**config.mk**
```make
export PLATFORM = asap7
export DESIGN_NAME = reg_file
export DESIGN_NICKNAME = d
export VERILOG_FILES = /design/src/rtl/reg_file.sv
export SDC_FILE = /design/constraint.sdc
export NUM_CORES = 2
export LEC_CHECK = 0
export ABC_AREA = 1
export BUFFER_PORTS_ARGS = -buffer_cell BUFx2_ASAP7_75t_R
export CAP_MARGIN = 20
export CORE_MARGIN = 2.5
export CORE_UTILIZATION = 25
export CORNER = BC
export DETAILED_ROUTE_END_ITERATION = 10
export GPL_ROUTABILITY_DRIVEN = 0
export PLACE_DENSITY = 0.42
export SLEW_MARGIN = 15
export SYNTH_ARGS = -nofsm -noshare
export SYNTH_HDL_FRONTEND = slang
export SYNTH_SLANG_ARGS = --single-unit
```
**constraint.sdc**
```tcl
# times in ps, capacitances in fF
create_clock -name clk -period 460 [get_ports clk]
set_input_delay 69 -clock clk [delete_from_list [all_inputs] [get_ports clk]]
set_output_delay 69 -clock clk [all_outputs]
set_load 2 [all_outputs]
```
**src/rtl/reg_file.sv**
```systemverilog
// MIPS architectural register file: 32 GPRs, two combinational read ports,
// one synchronous write port, optional same-cycle write-to-read forwarding.

module reg_file_rd_port #(
   parameter int DATA_W = 32,
   parameter int ADDR_W = 5,
   parameter int BYPASS = 1
) (
   input  logic                                  i_rst_n,
   input  logic                                  i_we,
   input  logic [ADDR_W-1:0]                     i_waddr,
   input  logic [DATA_W-1:0]                     i_wdata,
   input  logic [ADDR_W-1:0]                     i_raddr,
   input  logic [(2**ADDR_W)-1:0][DATA_W-1:0]    i_ent,
   output logic [DATA_W-1:0]                     o_rdata
);

   logic w_hit;

   // Index 0 never forwards, so a discarded write to $zero stays invisible.
   assign w_hit = (BYPASS != 0) && i_we && (i_waddr == i_raddr) && (i_raddr != '0);

   always_comb begin
      o_rdata = i_ent[i_raddr];
      if (!i_rst_n)
         o_rdata = '0;
      else if (w_hit)
         o_rdata = i_wdata;
   end

endmodule

module reg_file #(
   parameter int DATA_W = 32,
   parameter int ADDR_W = 5,
   parameter int BYPASS = 1
) (
   input  logic              clk,
   input  logic              rst_n,
   input  logic              we,
   input  logic [ADDR_W-1:0] waddr,
   input  logic [DATA_W-1:0] wdata,
   input  logic [ADDR_W-1:0] raddr1,
   input  logic [ADDR_W-1:0] raddr2,
   output logic [DATA_W-1:0] rdata1,
   output logic [DATA_W-1:0] rdata2
);

   localparam int DEPTH = 2**ADDR_W;

   logic [DEPTH-1:0][DATA_W-1:0] w_ent;
   logic [1:0][ADDR_W-1:0]       w_raddr;
   logic [1:0][DATA_W-1:0]       w_rdata;

   // Entry 0 is a constant, not a flop; every other entry owns its own enable.
   for (genvar g = 0; g < DEPTH; g++) begin : g_ent
      if (g == 0) begin : g_zero
         assign w_ent[g] = '0;
      end else begin : g_reg
         logic [DATA_W-1:0] r_val;
         always_ff @(posedge clk or negedge rst_n) begin
            if (!rst_n)
               r_val <= '0;
            else if (we && (waddr == ADDR_W'(g)))
               r_val <= wdata;
         end
         assign w_ent[g] = r_val;
      end
   end

   assign w_raddr[0] = raddr1;
   assign w_raddr[1] = raddr2;

   for (genvar p = 0; p < 2; p++) begin : g_rd
      reg_file_rd_port #(
         .DATA_W (DATA_W),
         .ADDR_W (ADDR_W),
         .BYPASS (BYPASS)
      ) u_port (
         .i_rst_n (rst_n),
         .i_we    (we),
         .i_waddr (waddr),
         .i_wdata (wdata),
         .i_raddr (w_raddr[p]),
         .i_ent   (w_ent),
         .o_rdata (w_rdata[p])
      );
   end

   assign rdata1 = w_rdata[0];
   assign rdata2 = w_rdata[1];

endmodule

```
==> run summary <==
r2r endpoint: g_ent[22].g_reg.r_val[1]$_DFFE_PN0P_
synth top area cells: DFFASRHQNx1 37%, NAND2x1 9.5%, OA21x2 9.3%
R2R depth: 2
I/O Buffers: 113
RSZ-0062 raised after global routing: no
critical path arrival: 381 ps
die height: 68.7 um
first-pass GRT wire length: 51600 um
worst r2r src: g_ent[22].g_reg.r_val[1]$_DFFE_PN0P_
overall global routing resource usage: 0.0934
slowest CP cell: BUFx3
diode count: 0
xor/xnor share of the synthesized area: 0.000633
Max Clock Freq: 2.22 GHz
power share of the sequential group: 0.388
Clock power frac: 0.312
largest family of logic cells by synthesized area: compound AO/OA/AOI/OAI gates
flops & latches, synth: 992
Power, Total: 0.0110 W
post-synth top area share: 0.371
Routed Antenna Nets: 0
wire length on M4: 3080 um
Critical Path Fanout Max: 41
Top reg by flops: g_ent.g_reg.r_val
dominant synthesized flop cell: DFFASRHQNx1
Slew Limit Headroom: 0.318
vias per inst: 8.56
Slew @ Worst Pin: 218 ps
fin crit share: 0.979
Sw Pwr: 0.00371 W
Hold Path Sink: g_ent[20].g_reg.r_val[8]$_DFFE_PN0P_
synthesized cell area: 0.00101 mm^2
worst hold path class: input pin to register
type of origin of the critical path: input pin
most frequent cell after synthesis: NAND2x1
Clock Pin Slew Worst Setup and Hold Paths: 16 ps
PnR worst setup slack: 9.89 ps
final setup violation count: 0
crit path buf inv count: 5
post-synthesis compound-gate area fraction: 0.350
setup tns final: 0 ps
worst vdd ir: 4.91 mV
cts repair resizes: 0
switching share of power: 0.338
final hold viol count: 0
crit path time final: 450 ps
Rows: 235
M2 Wirelength: 15400 um
Largest regs: g_ent.g_reg.r_val: 992 flops
vias post-DR: 79400
Area Overhead vs Synth: 8.48%
CTS tree: built
average wire per standard cell: 4.11 um
die width: 68.7 um
GRT overflow: 0
Max Used Layer: M5
LEAKAGE: 544 nW
power density over cell area: 9980 mW/mm^2
TritonCTS Buffers: 59
run status: complete, no violations
sequential fraction of the synthesis area: 0.371
final net count: 8562
clock skew: 0 ps
Initial Util: 0.251
critical path required time: 391 ps
adder-cell share of the synthesized area: 0
HPWL Detailed: 23800 um
drt drc: 0
io pins: 114
Routed M3 length: 19000 um
biggest area consumer among synthesized cells: DFFASRHQNx1
Root Driver: BUFx16f
internal power: 0.00727 W
max-slew violation count: 0
Syn Area/Cell: 0.131 um^2
Comb pwr share: 0.300
Min-Delay Path Depth: 2
number of DRC markers in iteration 0: 1352
max incr delay on CP: 38 ps
Core Area: 0.00404 mm^2
Pre-Repair DR Iteration Count: 4
fraction of the mapped netlist area in simple logic gates: 0.200
delay-heaviest family, CP: buffers and inverters
Die ar.: 0.00472 mm^2
hold path startpoint: wdata[8]
R2R Setup Slk: 359 ps
Critical Path End Type: output port
Max Cap Violations: 0
leading post-synthesis cells by instance count: 1099 x NAND2x1, 992 x DFFASRHQNx1, 925 x OA21x2
H-tree levels: 2
pin count of the biggest net entering global routing: 92
max reg flops: 992
Yosys warning count: 1
vias in the first global route: 66600
dpl ws: 26.7 ps
clk buf depth: 3
TritonCTS Sinks: 992
critical path cell sequence: BUFx8 > INVx6 > BUFx6f > BUFx3 > OA21x2 > NAND2x1 > AOI21x1 > AOI21x1 > AOI21x1 > AOI21x1 > BUFx2
Hold WS: 23.0 ps
final wirelength: 38100 um
Synth Instances: 7737
worst skew pair latency: 84 ps
Synth async-reset ratio: 1.00
critical path class: input pin to output port
Unique masters post-synth: 33
cell repeated most along the worst path: AOI21x1
layout cell share with drive strength beyond 1: 0.201
[per-layer routing]
metal / vias up / global-route usage
M5: 0 / 0.00975
M4: 318 / 0.0214
M7: - / 0
M3: 4432 / 0.196
M6: 0 / 0
M2: 48400 / 0.223
M1: 26200 / -
[stage by stage]
step                      instance area (um^2)  instances  utilization
after floorplan                           1060       8728            -
after global placement                    1070       9146        0.264
after detailed placement                  1070       9146        0.264
after CTS                                 1100       9265        0.273
after global routing                      1100       9268        0.273
final                                     1100       9268        0.273
[placed cells by master (no fill, tap or decap), types with 203 or more instances in the layout]
master	count
INVx1	441
NOR2x1	889
DFFASRHQNx1	992
BUFx3	203
TIEHIx1	992
OAI21x1	603
NAND2x1	1099
AO21x1	861
AOI21x1	722
OA21x2	925
[final cells by class]
type,count,area [um^2]
repair buffers,456,47.2
multi-input cells,5556,558
fillers,18200,2940
clock buffers,95,32.3
clock inverters,15,1.71
well taps,707,20.6
tie cells,992,43.4
flip-flops and latches,992,376
inverters,455,20.6
[worst register-to-register path, stage delays in order (launching register included)]
cell	delay (ps)
DFFASRHQNx1	56
NAND2x1	16
OA21x2	17
[worst max path at each step]
stage              start          to  cells after the start
4_1_cts        raddr1[1]  rdata1[29]                     11
6_report       raddr1[0]   rdata1[3]                     11
3_5_place_dp   raddr1[1]  rdata1[29]                     11
5_1_grt        raddr1[0]   rdata1[3]                     11
3_3_place_gp   raddr1[1]  rdata1[29]                     11
2_1_floorplan  raddr2[0]  rdata2[14]                     10
[repair_timing]
| item | CTS | global route |
|---|---|---|
| endpoints found under the setup margin | 0 | 1 |
| setup buffers | 0 | 3 |
| endpoints found under the hold margin | 73 | 0 |
| hold buffers | 9 | 0 |
[power by group through the flow]
stage                     sequential [W]  clock (W)  combinational, W
after floorplan                  0.00425          0           0.00280
after global placement           0.00432          0           0.00325
after detailed placement         0.00432          0           0.00326
after CTS                        0.00426    0.00347           0.00328
after global routing             0.00430    0.00357           0.00344
final                            0.00426    0.00343           0.00330
[cell families (layout without fill, tap and decap cells)]
group                     after synthesis  in the layout
AOI/OAI and AO/OA                    3300           3300
and+or+nand+nor                      2252           2252
buffers and inverters                1188           1021
DFF                                   992            992
xor gates and xnor gates                4              4
other                                   1            992
Power figures use the tool's default switching activity.
